`src/rtl/slow_clock_monitor_pkg.sv`:
```
// Shared types for the slow-clock monitor: FSM encoding and interval counter width.
package slow_clock_monitor_pkg;

    localparam int CNT_W = 23;

    typedef logic [CNT_W-1:0] cnt_t;

    typedef enum logic [1:0] {
        ACQUIRE = 2'd0,
        MEASURE = 2'd1,
        LOCKED  = 2'd2,
        LOST    = 2'd3
    } mon_state_e;

endpackage

```
`src/rtl/slow_clock_monitor_if.sv`:
```
// Status bundle driven by the monitor (master) and observed by the consumer (slave).
interface slow_clock_monitor_if;
    import slow_clock_monitor_pkg::*;

    logic tick_rise;
    logic tick_fall;
    cnt_t half_period;
    logic meas_valid;
    logic locked;
    logic err_fast;
    logic err_slow;
    logic lock_lost;

    modport master (
        output tick_rise, tick_fall, half_period, meas_valid,
        output locked, err_fast, err_slow, lock_lost
    );

    modport slave (
        input tick_rise, tick_fall, half_period, meas_valid,
        input locked, err_fast, err_slow, lock_lost
    );

endinterface

```
`src/rtl/slow_clock_monitor_sync_edge_detect.sv`:
```
// Two-flop synchronizer plus history flop; flags level changes of the async input.
// A fill shift register keeps the first level seen after reset from counting as an edge.
module sync_edge_detect (
    input  logic clk,
    input  logic reset,
    input  logic sig_i,
    output logic edge_o,
    output logic tick_rise_o,
    output logic tick_fall_o
);
    logic       sync1_q, sync2_q, hist_q;
    logic [2:0] fill_q;
    logic       tick_rise_q, tick_fall_q;

    // Edge only once history holds a synchronized value, so a high level at reset release is not a rise.
    assign edge_o = fill_q[2] && (sync2_q != hist_q);

    // Synchronizer, history, fill tracking and registered tick pulses.
    always_ff @(posedge clk or negedge reset) begin
        if (!reset) begin
            sync1_q     <= 1'b0;
            sync2_q     <= 1'b0;
            hist_q      <= 1'b0;
            fill_q      <= 3'b000;
            tick_rise_q <= 1'b0;
            tick_fall_q <= 1'b0;
        end else begin
            sync1_q     <= sig_i;
            sync2_q     <= sync1_q;
            hist_q      <= sync2_q;
            fill_q      <= {fill_q[1:0], 1'b1};
            tick_rise_q <= edge_o && sync2_q;
            tick_fall_q <= edge_o && !sync2_q;
        end
    end

    assign tick_rise_o = tick_rise_q;
    assign tick_fall_o = tick_fall_q;

endmodule

```
`src/rtl/slow_clock_monitor.sv`:
```
// Measures slow_clk half-periods in clk cycles and tracks lock against a nominal value.
module slow_clock_monitor
    import slow_clock_monitor_pkg::*;
#(
    parameter int EXPECTED_HALF = 6_250_000,
    parameter int TOL           = 62_500,
    parameter int LOCK_COUNT    = 4
) (
    input  logic clk,
    input  logic reset,
    input  logic slow_clk,
    input  logic clr_err,
    slow_clock_monitor_if.master mon
);
    localparam cnt_t LO     = cnt_t'(EXPECTED_HALF - TOL);
    localparam cnt_t HI     = cnt_t'(EXPECTED_HALF + TOL);
    localparam cnt_t SAT    = cnt_t'(EXPECTED_HALF + TOL + 1);
    localparam int   GOOD_W = $clog2(LOCK_COUNT + 1);
    localparam logic [GOOD_W-1:0] GOOD_MAX = GOOD_W'(LOCK_COUNT);

    mon_state_e        state_q, state_d;
    cnt_t              cnt_q, cnt_d, half_q;
    logic [GOOD_W-1:0] good_q, good_d;
    logic              meas_q, err_fast_q, err_slow_q, lock_lost_q;
    logic              edge_det, tick_rise, tick_fall;
    logic              meas, set_fast, set_slow, set_lost;
    logic              timeout, in_range, is_short;

    sync_edge_detect u_sync (
        .clk         (clk),
        .reset       (reset),
        .sig_i       (slow_clk),
        .edge_o      (edge_det),
        .tick_rise_o (tick_rise),
        .tick_fall_o (tick_fall)
    );

    assign timeout  = (cnt_q == SAT);
    assign in_range = (cnt_q >= LO) && (cnt_q <= HI);
    assign is_short = (cnt_q < LO);

    // Interval counter: restart at 1 on an edge, otherwise count up and hold at saturation.
    always_comb begin
        cnt_d = cnt_q;
        if (edge_det)        cnt_d = cnt_t'(1);
        else if (!timeout)   cnt_d = cnt_q + cnt_t'(1);
    end

    // Next-state and event decode; an edge takes priority over a coincident timeout.
    always_comb begin
        state_d  = state_q;
        good_d   = good_q;
        meas     = 1'b0;
        set_fast = 1'b0;
        set_slow = 1'b0;
        set_lost = 1'b0;
        case (state_q)
            ACQUIRE: begin
                if (edge_det) begin
                    state_d = MEASURE;
                    good_d  = '0;
                end
            end
            MEASURE: begin
                if (edge_det) begin
                    meas = 1'b1;
                    if (in_range) begin
                        if (good_q != GOOD_MAX) good_d = good_q + GOOD_W'(1);
                    end else begin
                        good_d   = '0;
                        set_fast = is_short;
                    end
                end else if (timeout) begin
                    set_slow = 1'b1;
                    state_d  = LOST;
                    good_d   = '0;
                end else if (good_q == GOOD_MAX) begin
                    state_d = LOCKED;
                end
            end
            LOCKED: begin
                if (edge_det) begin
                    meas = 1'b1;
                    if (!in_range) begin
                        state_d  = LOST;
                        set_lost = 1'b1;
                        set_fast = is_short;
                        good_d   = '0;
                    end
                end else if (timeout) begin
                    state_d  = LOST;
                    set_slow = 1'b1;
                    set_lost = 1'b1;
                    good_d   = '0;
                end
            end
            LOST: begin
                if (edge_det) begin
                    state_d = MEASURE;
                    good_d  = '0;
                end
            end
            default: state_d = ACQUIRE;
        endcase
    end

    // State, counter, measurement and sticky flags; a set event beats a same-cycle clear.
    always_ff @(posedge clk or negedge reset) begin
        if (!reset) begin
            state_q     <= ACQUIRE;
            cnt_q       <= '0;
            good_q      <= '0;
            half_q      <= '0;
            meas_q      <= 1'b0;
            err_fast_q  <= 1'b0;
            err_slow_q  <= 1'b0;
            lock_lost_q <= 1'b0;
        end else begin
            state_q     <= state_d;
            cnt_q       <= cnt_d;
            good_q      <= good_d;
            meas_q      <= meas;
            if (meas) half_q <= cnt_q;
            err_fast_q  <= set_fast | (err_fast_q  & ~clr_err);
            err_slow_q  <= set_slow | (err_slow_q  & ~clr_err);
            lock_lost_q <= set_lost | (lock_lost_q & ~clr_err);
        end
    end

    assign mon.tick_rise   = tick_rise;
    assign mon.tick_fall   = tick_fall;
    assign mon.half_period = half_q;
    assign mon.meas_valid  = meas_q;
    assign mon.locked      = (state_q == LOCKED);
    assign mon.err_fast    = err_fast_q;
    assign mon.err_slow    = err_slow_q;
    assign mon.lock_lost   = lock_lost_q;

endmodule

```
`src/flat_wrapper.sv`:
```
// flat-port wrapper written by rule: the top's interface ports become plain ports
module slow_clock_monitor_flat import slow_clock_monitor_pkg::*;
#(
    parameter int EXPECTED_HALF = 6_250_000,
    parameter int TOL           = 62_500,
    parameter int LOCK_COUNT    = 4
)
  (clk, reset, slow_clk, clr_err, mon_tick_rise, mon_tick_fall, mon_half_period, mon_meas_valid, mon_locked, mon_err_fast, mon_err_slow, mon_lock_lost);
  slow_clock_monitor_if mon_i ();
  input  logic clk;
  input  logic reset;
  input  logic slow_clk;
  input  logic clr_err;
  output wire logic [$bits(mon_i.tick_rise)-1:0] mon_tick_rise;
  output wire logic [$bits(mon_i.tick_fall)-1:0] mon_tick_fall;
  output wire logic [$bits(mon_i.half_period)-1:0] mon_half_period;
  output wire logic [$bits(mon_i.meas_valid)-1:0] mon_meas_valid;
  output wire logic [$bits(mon_i.locked)-1:0] mon_locked;
  output wire logic [$bits(mon_i.err_fast)-1:0] mon_err_fast;
  output wire logic [$bits(mon_i.err_slow)-1:0] mon_err_slow;
  output wire logic [$bits(mon_i.lock_lost)-1:0] mon_lock_lost;
  assign mon_tick_rise = mon_i.tick_rise;
  assign mon_tick_fall = mon_i.tick_fall;
  assign mon_half_period = mon_i.half_period;
  assign mon_meas_valid = mon_i.meas_valid;
  assign mon_locked = mon_i.locked;
  assign mon_err_fast = mon_i.err_fast;
  assign mon_err_slow = mon_i.err_slow;
  assign mon_lock_lost = mon_i.lock_lost;
  slow_clock_monitor #(.EXPECTED_HALF(EXPECTED_HALF), .TOL(TOL), .LOCK_COUNT(LOCK_COUNT)) u_core (.clk(clk), .reset(reset), .slow_clk(slow_clk), .clr_err(clr_err), .mon(mon_i));
endmodule
```
`config.mk`:
```
export PLATFORM = asap7
export DESIGN_NAME = slow_clock_monitor_flat
export DESIGN_NICKNAME = d
export VERILOG_FILES = /design/src/rtl/slow_clock_monitor_pkg.sv /design/src/rtl/slow_clock_monitor_if.sv /design/src/rtl/slow_clock_monitor_sync_edge_detect.sv /design/src/rtl/slow_clock_monitor.sv /design/src/flat_wrapper.sv
export SDC_FILE = /design/constraint.sdc
export NUM_CORES = 1
export LEC_CHECK = 0
export BUFFER_PORTS_ARGS = -buffer_cell BUFx2_ASAP7_75t_R
export CORE_UTILIZATION = 45
export CORNER = BC
export DETAILED_ROUTE_END_ITERATION = 7
export PLACE_DENSITY = 0.65
export RECOVER_POWER = 25
export SLEW_MARGIN = 20
export SYNTH_ARGS = -nofsm -noshare
export SYNTH_HDL_FRONTEND = slang
export SYNTH_HIERARCHICAL = 1
export SYNTH_MINIMUM_KEEP_SIZE = 0
export SYNTH_SLANG_ARGS = --single-unit
```
`constraint.sdc`:
```
# times in ps, capacitances in fF
create_clock -name clk -period 407 [get_ports clk]
set_input_delay 81.4 -clock clk [delete_from_list [all_inputs] [get_ports clk]]
set_output_delay 81.4 -clock clk [all_outputs]
set_load 10 [all_outputs]
```
## Yosys cells after proc, flatten, opt, wreduce, memory -nomap -nowiden

Cells that the tools add are included.

| storage, ports and cells | value |
|---|---|
| flip-flop bits (word level) | 63 |
| bits in latches | 0 |
| memory bits (writable) | 0 |
| memory bits (read-only) | 0 |
| input port bits | 4 |
| output and inout bits | 30 |
| logic and storage cells | 79 |
| memories kept | 0 |

| cells by class | value |
|---|---|
| $add $sub $neg | 2 |
| multiply operators | 0 |
| divide/modulo/power cells | 0 |
| magnitude comparators | 3 |
| equality and inequality tests | 14 |
| shift operators | 0 |
| muxes and demuxes | 29 |
| bitwise logic cells | 7 |
| reductions and logical operators | 10 |

Operators by type and width:

| cell | number |
|---|---|
| $mux 23 | 2 |
| $add 23x1->23 const B | 1 |
| $eq 23x23->1 const B | 1 |
| $ge 23x23->1 const B | 1 |
| $le 23x23->1 const B | 1 |
| $lt 23x23->1 const B | 1 |
| $mux 3 | 7 |
| $mux 2 | 7 |
| $mux 1 | 11 |
| $pmux 3 s3 | 1 |
| $ne 3x1->1 const B | 2 |
| $ne 3x3->1 const B | 2 |
| $pmux 2 s3 | 1 |
| $reduce_and 5->1 | 1 |
| $eq 2x2->1 const B | 2 |
| $logic_and 1x1->1 | 4 |
| $ne 2x2->1 const B | 2 |
| $ne 4x4->1 const B | 1 |
| $reduce_or 2->1 | 2 |
| $add 3x1->3 const B | 1 |
| $and 1x1->1 | 3 |
| $eq 3x3->1 const B | 1 |
| $or 1x1->1 | 3 |
| $reduce_and 3->1 | 1 |
| other kinds (6) | 6 |

## Logic depth before layout (Yosys ltp)

Gate-level depths: netlist (run 1).

| depth | value |
|---|---|
| word-level depth | 6 |
| gate-level depth with buffers | 8 |
| gate-level depth less buffers | 7 |

## Modules after synthesis

Netlist (run 1), hierarchy kept.

By module, submodules not included:

| module | instances | cells each | area an instance (um^2) | sequential area each (um^2) |
|---|---|---|---|---|
| slow_clock_monitor | 1 | 291 | 41.845 | 20.849 |
| sync_edge_detect | 1 | 21 | 3.966 | 3.033 |

## Worst setup path before layout (run 1)

OpenSTA, ideal clock, no wires.

| path | value |
|---|---|
| kind | reg-to-reg |
| start | register u_core.cnt_q[3] |
| end | register u_core.cnt_q[22] |
| setup time | 14.6 ps |
| arrival | 274.0 ps |
| data required time | 392.4 ps |
| path slack | 118.4 ps |
| cell stages (with the launch flop) | 9 |
| buffers on the path | 1 |
| clock period less this slack | 288.6 ps |
| path through | DFFASRHQNx1 BUFx4f OR5x1 OR5x1 OR4x1 OR4x1 OR2x2 XOR2x2 AND2x4 |

| between the ends | value |
|---|---|
| word-level cells in the longest chain between the ends | 3 |
| elaborated cells on any way between the ends | 5 |
| classes of those cells | 1 x add/sub; 2 x eq/ne; 2 x mux |

RTL lines:

| what | line | RTL |
|---|---|---|
| from (decl) | slow_clock_monitor.sv:22 | `cnt_t cnt_q, cnt_d, half_q;` |
| from (signal assigned) | slow_clock_monitor.sv:120 | `cnt_q <= cnt_d;` |
| $add 23x1->23 | slow_clock_monitor.sv:46 | `else if (!timeout) cnt_d = cnt_q + cnt_t'(1);` |
| $mux 23 | slow_clock_monitor.sv:46 |  |
| $mux 23 | slow_clock_monitor.sv:45 | `if (edge_det) cnt_d = cnt_t'(1);` |

Several ways; a longest one is shown, not always the timed one. The select of a mux whose other input is x is not followed.
A chain may end at the register's enable or synchronous reset.

## Final worst setup path (run 1)

| path | value |
|---|---|
| start | register u_core.cnt_q[0] |
| end | register u_core.cnt_q[22] |

Same word-level chain as after synthesis.

==> results of run 1 <==
## per-layer routing
metal / up-vias / global-route usage / routed length [um]
M1: 1117 / - / -
M3: 117 / 0.1184 / 340
M7: - / 0 / 0
M5: 0 / 0.03102 / 29
M2: 1644 / 0.1390 / 295
M4: 29 / 0.01864 / 43
M6: 0 / 0 / 0
## final timing paths
check,startpoint,to,slack [ps],cells past startpoint
setup / recovery,u_core/cnt_q[0],u_core/cnt_q[22],98,7
min in group asynchronous,reset,u_core/mon.half_period[5],71,1
hold / removal,u_core/u_sync/fill_q[1],u_core/u_sync/fill_q[2],29,1
setup reg to reg,u_core/cnt_q[0],u_core/cnt_q[22],98,7
hold reg to reg,u_core/u_sync/fill_q[1],u_core/u_sync/fill_q[2],29,1
max in group asynchronous,reset,u_core/cnt_q[17],290,1
## logic make-up (layout without fill, tap and decap cells)
| kind of cell | Yosys count | count (layout) | synth area share |
|---|---|---|---|
| buf+inv | 68 | 98 | 0.07893 |
| simple gates | 111 | 111 | 0.2218 |
| xor+xnor | 9 | 9 | 0.03183 |
| compound gates | 59 | 59 | 0.1442 |
| flops | 63 | 63 | 0.5213 |
| other cells | 2 | 64 | 0.001910 |
## final cells by class
| class | count | area, sq um |
|---|---|---|
| fill | 572 | 47.09 |
| sequential | 63 | 23.88 |
| multi-input combinational | 179 | 18.23 |
| tie | 64 | 2.799 |
| timing repair buffer | 33 | 2.406 |
| inverter | 49 | 2.172 |
| tap | 74 | 2.158 |
| clock buffer | 12 | 1.298 |
| clock inverter | 4 | 0.3062 |
## metrics by stage
stage	hold WS [ps]	instances	setup slack [ps]
5_1_grt	28.08	478	92.48
2_1_floorplan	30.83	374	118.4
6_report	28.90	478	98.08
3_5_place_dp	31.74	462	102.1
3_3_place_gp	31.07	462	104.9
4_1_cts	29.57	478	98.91
## state kept, by name (all words and copies together) (netlist names), 2 cells and up
signal and cells:
u_core/cnt_q 23, u_core/good_q 3, u_core/mon.half_period 23, u_core/state_q 2, u_core/u_sync/fill_q 3
## cells in the final DEF, fill, tap and decap left out, types with 7 or more instances in the layout
cell type and n:
OA21x2 30, OR2x2 8, OAI21x1 8, OR3x1 13, INVx1 48, AND3x1 18, TIEHIx1 64, AND2x2 12
OR4x1 8, DFFASRHQNx1 63, BUFx2 42, NAND2x1 36, AO21x1 7
## where the power goes
group          internal, mW  switching, mW  total (mW)
Clock                0.0789         0.0889       0.168
Combinational        0.0649          0.127       0.192
Sequential            0.207         0.0221       0.229
Total                 0.351          0.238       0.589
==> flow_summary.json, run 1 <==
{
  "status": "completed",
  "vdd_drop_max_v": 0.002959,
  "postCtsHoldBufs": 0,
  "row_count": 37,
  "setup_viol": 0,
  "tns_ps": 0,
  "maxSlewHeadroom": 0.3303,
  "hold_class": "reg -> reg",
  "ys_seq_area_frac": 0.5213,
  "crit_required_ps": 441,
  "yosysMostFrequentCell": "DFFASRHQNx1",
  "cap_violations": 0,
  "drt_iter0_drc": 79,
  "grt_pass1_wl_um": 1186,
  "post-route-util": 0.5307,
  "worstSetupPathType": "reg -> reg",
  "clk_pin_slew_ps": 25,
  "leakagePower_nw": 24.26,
  "rsz0062_at_grt": "no",
  "cpPeakStageDelay_ps": 65,
  "netlist_area_sq_um": 45.81,
  "ant_nets": 0,
  "drc": 0,
  "crit_chain": "OR5x1 -> OR5x1 -> OR4x1 -> OR4x1 -> OR2x2 -> XOR2x2 -> AND2x4",
  "finalClockSkew_ps": 3.578,
  "grt_usage": 0.06201,
  "dr.pass1.iters": 2,
  "final_layout_size_suffix_gt1_frac": 0.2822,
  "cp_data_arrival_time_ps": 343,
  "powerDensity_mw_per_mm2": 11060,
  "endpoint_kind": "flip-flop",
  "synth_ff_type": "DFFASRHQNx1",
  "vias": 2907,
  "synthCells": 312,
  "crit_buf_inv": 0,
  "core_sq_um": 100.3,
  "cts_buffers": 9,
  "die_y_um": 12.09,
  "wl_per_cell_um": 1.483,
  "antenna_cells": 0,
  "cts_resized": 0,
  "dieArea_sq_um": 146.1,
  "cp_slowest_cell": "DFFASRHQNx1",
  "start_util": 0.4565,
  "avgSynthCellArea_sq_um": 0.1468,
  "synth.top_cell.area_share": 0.5213,
  "nets": 403,
  "async_flop_share": 1.000,
  "finalWorstPathRequiredPeriod_ps": 308.9,
  "overflow": 0,
  "postCtsSetupBuffers": 0,
  "ys_types": 35,
  "worstMarginPinSlew_ps": 214.3,
  "avgViaCountPerCell": 6.082,
  "die_width_um": 12.09,
  "finalInstanceArea_sq_um": 53.25,
  "timing.final.max_slew_violations": 0,
  "fmax_ghz": 3.237,
  "gp_routability_congestion": 0.5250,
  "cts.sinks": 63,
  "area_delta_synth_final_pct": 16.23,
  "wirelength_um": 709,
  "fin_crit_sh": 0.7590,
  "grt_max_degree": 64,
  "hold_viol": 0,
  "io_pins": 34,
  "cts-root-buf": "BUFx2",
  "cts_tree": "built",
  "cts_buffer_depth": 2,
  "synthTopCellsByCount": "DFFASRHQNx1, INVx1, NAND2x1",
  "hpwlAfterDp_um": 489.8,
  "numPortBuffers": 33,
  "cpLargestDelayFamily": "simple AND/OR/NAND/NOR gates",
  "yosys_warnings": 34,
  "htreeDepth": 3,
  "place_area_sq_um": 51.64,
  "synthTopCellsByArea": "DFFASRHQNx1, NAND2x1, OA21x2, INVx1, AND3x1",
  "crit_path_start_kind": "flip-flop",
  "power_mw": 0.5891,
  "crit_fanout": 8,
  "ys_ff_latch": 63,
  "grt_pass1_vias": 2674,
  "clock_latency_ps": 46,
  "yosys.area.top_type": "DFFASRHQNx1"
}
Note: power is estimated with default switching activity, not from simulation.
==> run 2, diff against run 1 <==
==> constraint.sdc (replaced) <==
# times in ps, capacitances in fF
create_clock -name clk -period 320 [get_ports clk]
set_input_delay 64 -clock clk [delete_from_list [all_inputs] [get_ports clk]]
set_output_delay 64 -clock clk [all_outputs]
set_load 10 [all_outputs]
==> run 2 against run 1 <==
  * Critical path depth is the same
  * Global-route usage is essentially flat
  * Via count grew 0.45%
  * Sequential share of layout area shrank 0.51 points
  * Total power grew 28%
  * Count of clock-buffer cells in the layout is the same
  * Largest cell class unchanged
  * Worst setup slack lost 66 ps
  * First-iteration DRC count grew 62%
  * Clock power grew 22%
  * Non-clock buffer count grew 8
  * Design area grew 1.1%
  * Fmax grew 7.4%
==> flow_summary.json, run 2 (synthesis gave the netlist of run 1 again) <==
{
  "status": "completed",
  "critPathMostFrequentCell": "OR4x1",
  "comb_power_share": 0.357,
  "cts_buffer_depth": 2,
  "dieArea_sq_um": 146.1,
  "drt_iter0_drc": 128,
  "start_util": 0.4565,
  "cts_buffers": 9,
  "wirelength_um": 713,
  "gp_routability_congestion": 0.5258,
  "hpwlAfterDp_um": 487.7,
  "m4_usage": 0.01999,
  "cts_resized": 0,
  "antenna_cells": 0,
  "io_pins": 34,
  "switchingPower_mw": 0.3057,
  "final_cell_mix": "TIEHIx1, DFFASRHQNx1, INVx1, BUFx2, NAND2x1",
  "cp_slowest_cell": "DFFASRHQNx1",
  "row_count": 37,
  "worstSetupPathType": "reg -> reg",
  "rr_endpoint": "u_core/cnt_q[22]",
  "postCtsHoldBufs": 0,
  "post-route-util": 0.5368,
  "grt_max_degree": 64,
  "fill_cells": 549,
  "die_width_um": 12.09,
  "p_sw_frac": 0.4065,
  "nets": 411,
  "cpLargestDelayFamily": "simple AND/OR/NAND/NOR gates",
  "cp_data_arrival_time_ps": 321,
  "ff2ff_path_depth": 7,
  "fin_crit_sh": 0.8987,
  "hold_class": "in -> reg",
  "cap_violations": 0,
  "p_int_mw": 0.4463,
  "leakagePower_nw": 25.06,
  "finalWorstPathRequiredPeriod_ps": 287.6,
  "setup_viol": 0,
  "finalInstanceArea_sq_um": 53.86,
  "cts.sinks": 63,
  "grt_pass1_vias": 2650,
  "cpPeakStageDelay_ps": 59,
  "final_layout_size_suffix_gt1_frac": 0.2961,
  "final_common_cell": "TIEHIx1",
  "clk_pin_slew_ps": 25,
  "min_path_cells": 1,
  "r2r-start": "u_core/cnt_q[5]",
  "whs_endpoint": "u_core/u_sync/sync1_q",
  "avgViaCountPerCell": 6.008,
  "rrSetupSlack_ps": 32,
  "pwr-share-seq": 0.370,
  "crit_chain": "OR4x1 -> OR5x1 -> OR4x1 -> OR4x1 -> OR2x2 -> XOR2x2 -> AND2x4",
  "drc": 0,
  "area_delta_synth_final_pct": 17.57,
  "postCtsSetupBuffers": 0,
  "powerDensity_mw_per_mm2": 13960,
  "finalClockSkew_ps": 3.778,
  "endpoint_kind": "flip-flop",
  "vdd_drop_max_v": 0.003127,
  "clock_latency_ps": 46,
  "place_area_sq_um": 52.34,
  "timing.final.max_slew_violations": 0,
  "cp.depth": 7,
  "grt_pass1_wl_um": 1182,
  "top_usage_layer": "M2",
  "worstMarginPinSlew_ps": 207.1,
  "grt.m2_usage": 0.1362,
  "numPortBuffers": 33,
  "core_sq_um": 100.3,
  "p_clk_frac": 0.273,
  "grt_usage": 0.06182,
  "cts-root-buf": "BUFx2",
  "htreeDepth": 3,
  "use_m3": 0.1207,
  "crit_fanout": 6,
  "overflow": 0,
  "hp-start": "slow_clk",
  "crit_buf_inv": 0,
  "vias": 2920,
  "hold_viol": 0,
  "dr.pass1.iters": 3,
  "crit_required_ps": 353,
  "rsz0062_at_grt": "no",
  "cts_tree": "built",
  "fmax_ghz": 3.477,
  "ant_nets": 0,
  "crit_path_start_kind": "flip-flop",
  "die_y_um": 12.09,
  "tns_ps": 0,
  "wl_per_cell_um": 1.467,
  "maxSlewHeadroom": 0.3530
}
## run 2: changes by cell type in the layout (fill, tap and decap cells not counted)
cell,change
BUFx2,+1
BUFx3,+8
BUFx8,-1
INVx3,-1
INVx4,+1
## run 2: power groups by stage
stage / sequential [mW] / combinational [mW] / clock [mW]
3_3_place_gp: 0.285 / 0.269 / 0
3_5_place_dp: 0.286 / 0.269 / 0
2_1_floorplan: 0.286 / 0.219 / 0
5_1_grt: 0.280 / 0.278 / 0.216
4_1_cts: 0.279 / 0.270 / 0.206
6_report: 0.278 / 0.269 / 0.205
## run 2: through the flow
step | hold WS [ps] | setup WS, ps | instances | total power [mW]
2_1_floorplan | 30.83 | 31.42 | 374 | 0.5046
3_3_place_gp | 31.08 | 39.20 | 470 | 0.5535
3_5_place_dp | 31.38 | 37.60 | 470 | 0.5550
4_1_cts | 12.32 | 32.57 | 486 | 0.7551
5_1_grt | 9.351 | 25.03 | 486 | 0.7745
6_report | 13.78 | 32.40 | 486 | 0.7520
## run 2: worst reg2reg max path: stages, from the launching register on
cell         delay, ps
DFFASRHQNx1         59
OR4x1               35
OR5x1               46
OR4x1               39
OR4x1               35
OR2x2               22
XOR2x2              25
AND2x4              13
## run 2: layout make-up
class	count	area, sq um	area share
Sequential cell	63	23.88	0.4434
Tap cell	74	2.158	0.04006
Multi-Input combinational cell	179	18.23	0.3384
Clock buffer	12	1.196	0.02220
Inverter	49	2.172	0.04034
Clock inverter	4	0.3208	0.005956
Tie cell	64	2.799	0.05198
Timing Repair Buffer	41	3.106	0.05766
## run 2: layer usage
metal	part of all wire	wire, um	vias to the layer above
M1	-	-	1132
M2	0.40	284	1626
M3	0.50	355	134
M4	0.067	48	28
M5	0.034	24	0
M6	0	0	0
M7	0	0	-
## run 2: how the worst max path moves through the flow
stage,start,to
floorplan,u_core/cnt_q[3],u_core/cnt_q[22]
global placement,u_core/cnt_q[4],u_core/cnt_q[22]
detailed placement,u_core/cnt_q[4],u_core/cnt_q[22]
CTS,u_core/cnt_q[4],u_core/cnt_q[22]
global route,u_core/cnt_q[5],u_core/cnt_q[22]
finish,u_core/cnt_q[5],u_core/cnt_q[22]
==> run 3, diff against run 2 <==
==> constraint.sdc (replaced) <==
# times in ps, capacitances in fF
create_clock -name clk -period 310 [get_ports clk]
set_input_delay 62 -clock clk [delete_from_list [all_inputs] [get_ports clk]]
set_output_delay 62 -clock clk [all_outputs]
set_load 10 [all_outputs]
==> run 3 against run 2 <==
  * First-iteration DRC count shrank 57%
  * Die area unchanged
  * Cell count is 0.62% higher
  * Via count down 1.7%
  * Largest cell class unchanged
  * Sequential power increased by 3%
  * Fmax rose by 2.0%
  * Critical path type unchanged
  * Global-route usage grew 0.10 points
  * Combinational power increased by 4%
==> flow_summary.json, run 3 (synthesis gave the netlist of run 1 again) <==
{
  "final_layout_size_suffix_gt1_frac": 0.3012,
  "p_clk_frac": 0.270,
  "clock_latency_ps": 46,
  "wirelength_um": 712,
  "p_int_mw": 0.4679,
  "cts_tree": "built",
  "power_mw": 0.7744,
  "post-route-util": 0.5401,
  "cap_violations": 0,
  "row_count": 37,
  "cts-root-buf": "BUFx2",
  "avgViaCountPerCell": 5.871,
  "die_width_um": 12.09,
  "core_sq_um": 100.3,
  "startpoint": "u_core/cnt_q[8]",
  "dp_slack_ps": 30.68,
  "grt_usage": 0.06286,
  "leakagePower_nw": 25.49,
  "start_util": 0.4565,
  "vdd_drop_max_v": 0.003498,
  "final_common_cell": "TIEHIx1",
  "r2r-start": "u_core/cnt_q[8]",
  "ant_nets": 0,
  "io_pins": 34,
  "maxSlewHeadroom": 0.2942,
  "fin_crit_sh": 0.9099,
  "switchingPower_mw": 0.3065,
  "comb_power_share": 0.361,
  "timing.final.max_slew_violations": 0,
  "crit_path_start_kind": "flip-flop",
  "whs_endpoint": "u_core/u_sync/sync1_q",
  "finalClockSkew_ps": 3.662,
  "dr.pass1.iters": 4,
  "grt_max_degree": 64,
  "worstMarginPinSlew_ps": 225.8,
  "endpoint_kind": "flip-flop",
  "wl_m3_um": 360,
  "hold_viol": 0,
  "worst_hold_slack_ps": 12.76,
  "top_layer": "M5",
  "setup_viol": 0,
  "die_y_um": 12.09,
  "cp_data_arrival_time_ps": 316,
  "wl_per_cell_um": 1.456,
  "cts_buffers": 9,
  "cts.sinks": 63,
  "hp-start": "slow_clk",
  "postCtsHoldBufs": 0,
  "ff2ff_path_depth": 7,
  "rr_endpoint": "u_core/cnt_q[22]",
  "htreeDepth": 3,
  "grt_pass1_vias": 2793,
  "hpwlAfterDp_um": 505.2,
  "finalWorstSetupSlack_ps": 27.92,
  "clk_pin_slew_ps": 23,
  "powerDensity_mw_per_mm2": 14290,
  "wirelength_m2_um": 279,
  "fmax_ghz": 3.545,
  "worstSetupPathType": "reg -> reg",
  "rsz0062_at_grt": "no",
  "postCtsSetupBuffers": 0,
  "final_cell_mix": "TIEHIx1, DFFASRHQNx1, INVx1, BUFx2, NAND2x1",
  "status": "completed",
  "cts_buffer_depth": 2,
  "numPortBuffers": 33,
  "drc": 0,
  "min_path_cells": 1,
  "p_sw_frac": 0.3958,
  "finalWorstPathRequiredPeriod_ps": 282.1,
  "tns_ps": 0,
  "gp_routability_congestion": 0.5267,
  "grt_pass1_wl_um": 1203,
  "rrSetupSlack_ps": 28,
  "dieArea_sq_um": 146.1,
  "nets": 414,
  "crit_fanout": 5,
  "cts_resized": 0,
  "drt_iter0_drc": 55,
  "area_delta_synth_final_pct": 18.30,
  "hold_class": "in -> reg",
  "antenna_cells": 0,
  "pwr-share-seq": 0.369,
  "overflow": 0,
  "wl_m4_um": 45,
  "vias": 2871,
  "crit_required_ps": 344
}
## run 3: changes by cell type in the layout (fill, tap and decap cells not counted), sizes merged
| cell | delta |
|---|---|
| INV | -2 |
| BUF | +5 |
## run 3: through the flow
stage	std cells	cell area [sq um]
detailed placement	473	52.66
finish	489	54.19
global placement	473	52.66
floorplan	374	48.52
global route	489	54.19
CTS	489	54.19
## run 3: power groups by stage
stage               registers (mW)  clock network, mW  logic [mW]
global route                 0.288              0.222       0.291
floorplan                    0.295                  0       0.226
global placement             0.293                  0       0.280
finish                       0.286              0.209       0.280
detailed placement           0.293                  0       0.281
CTS                          0.286              0.212       0.282
## run 3: area by class of cell
type                       count  area [sq um]
fill                         534         46.15
clock buffer                  14         1.385
clock inverter                 2        0.1458
timing repair buffer          44         3.426
sequential                    63         23.88
tie                           64         2.799
inverter                      49         2.172
multi-input combinational    179         18.23
tap                           74         2.158
## run 3: layer usage
metal | global-route usage | vias to the layer above
M1 | - | 1138
M2 | 0.1320 | 1597
M3 | 0.1286 | 107
M4 | 0.01891 | 29
M5 | 0.02963 | 0
M6 | 0 | 0
M7 | 0 | -
## run 3: critical path, cell delays in order (launching register included)
cell	delay, ps
DFFASRHQNx1	56
OR4x1	34
OR5x1	47
OR4x1	39
OR4x1	35
OR2x2	21
XOR2x2	25
AND2x4	13
## run 3: worst max-delay path by stage
stage	to	slack, ps
floorplan	u_core/cnt_q[22]	21
global placement	u_core/cnt_q[22]	33
detailed placement	u_core/cnt_q[22]	31
CTS	u_core/cnt_q[22]	27
global route	u_core/cnt_q[22]	21
finish	u_core/cnt_q[22]	28
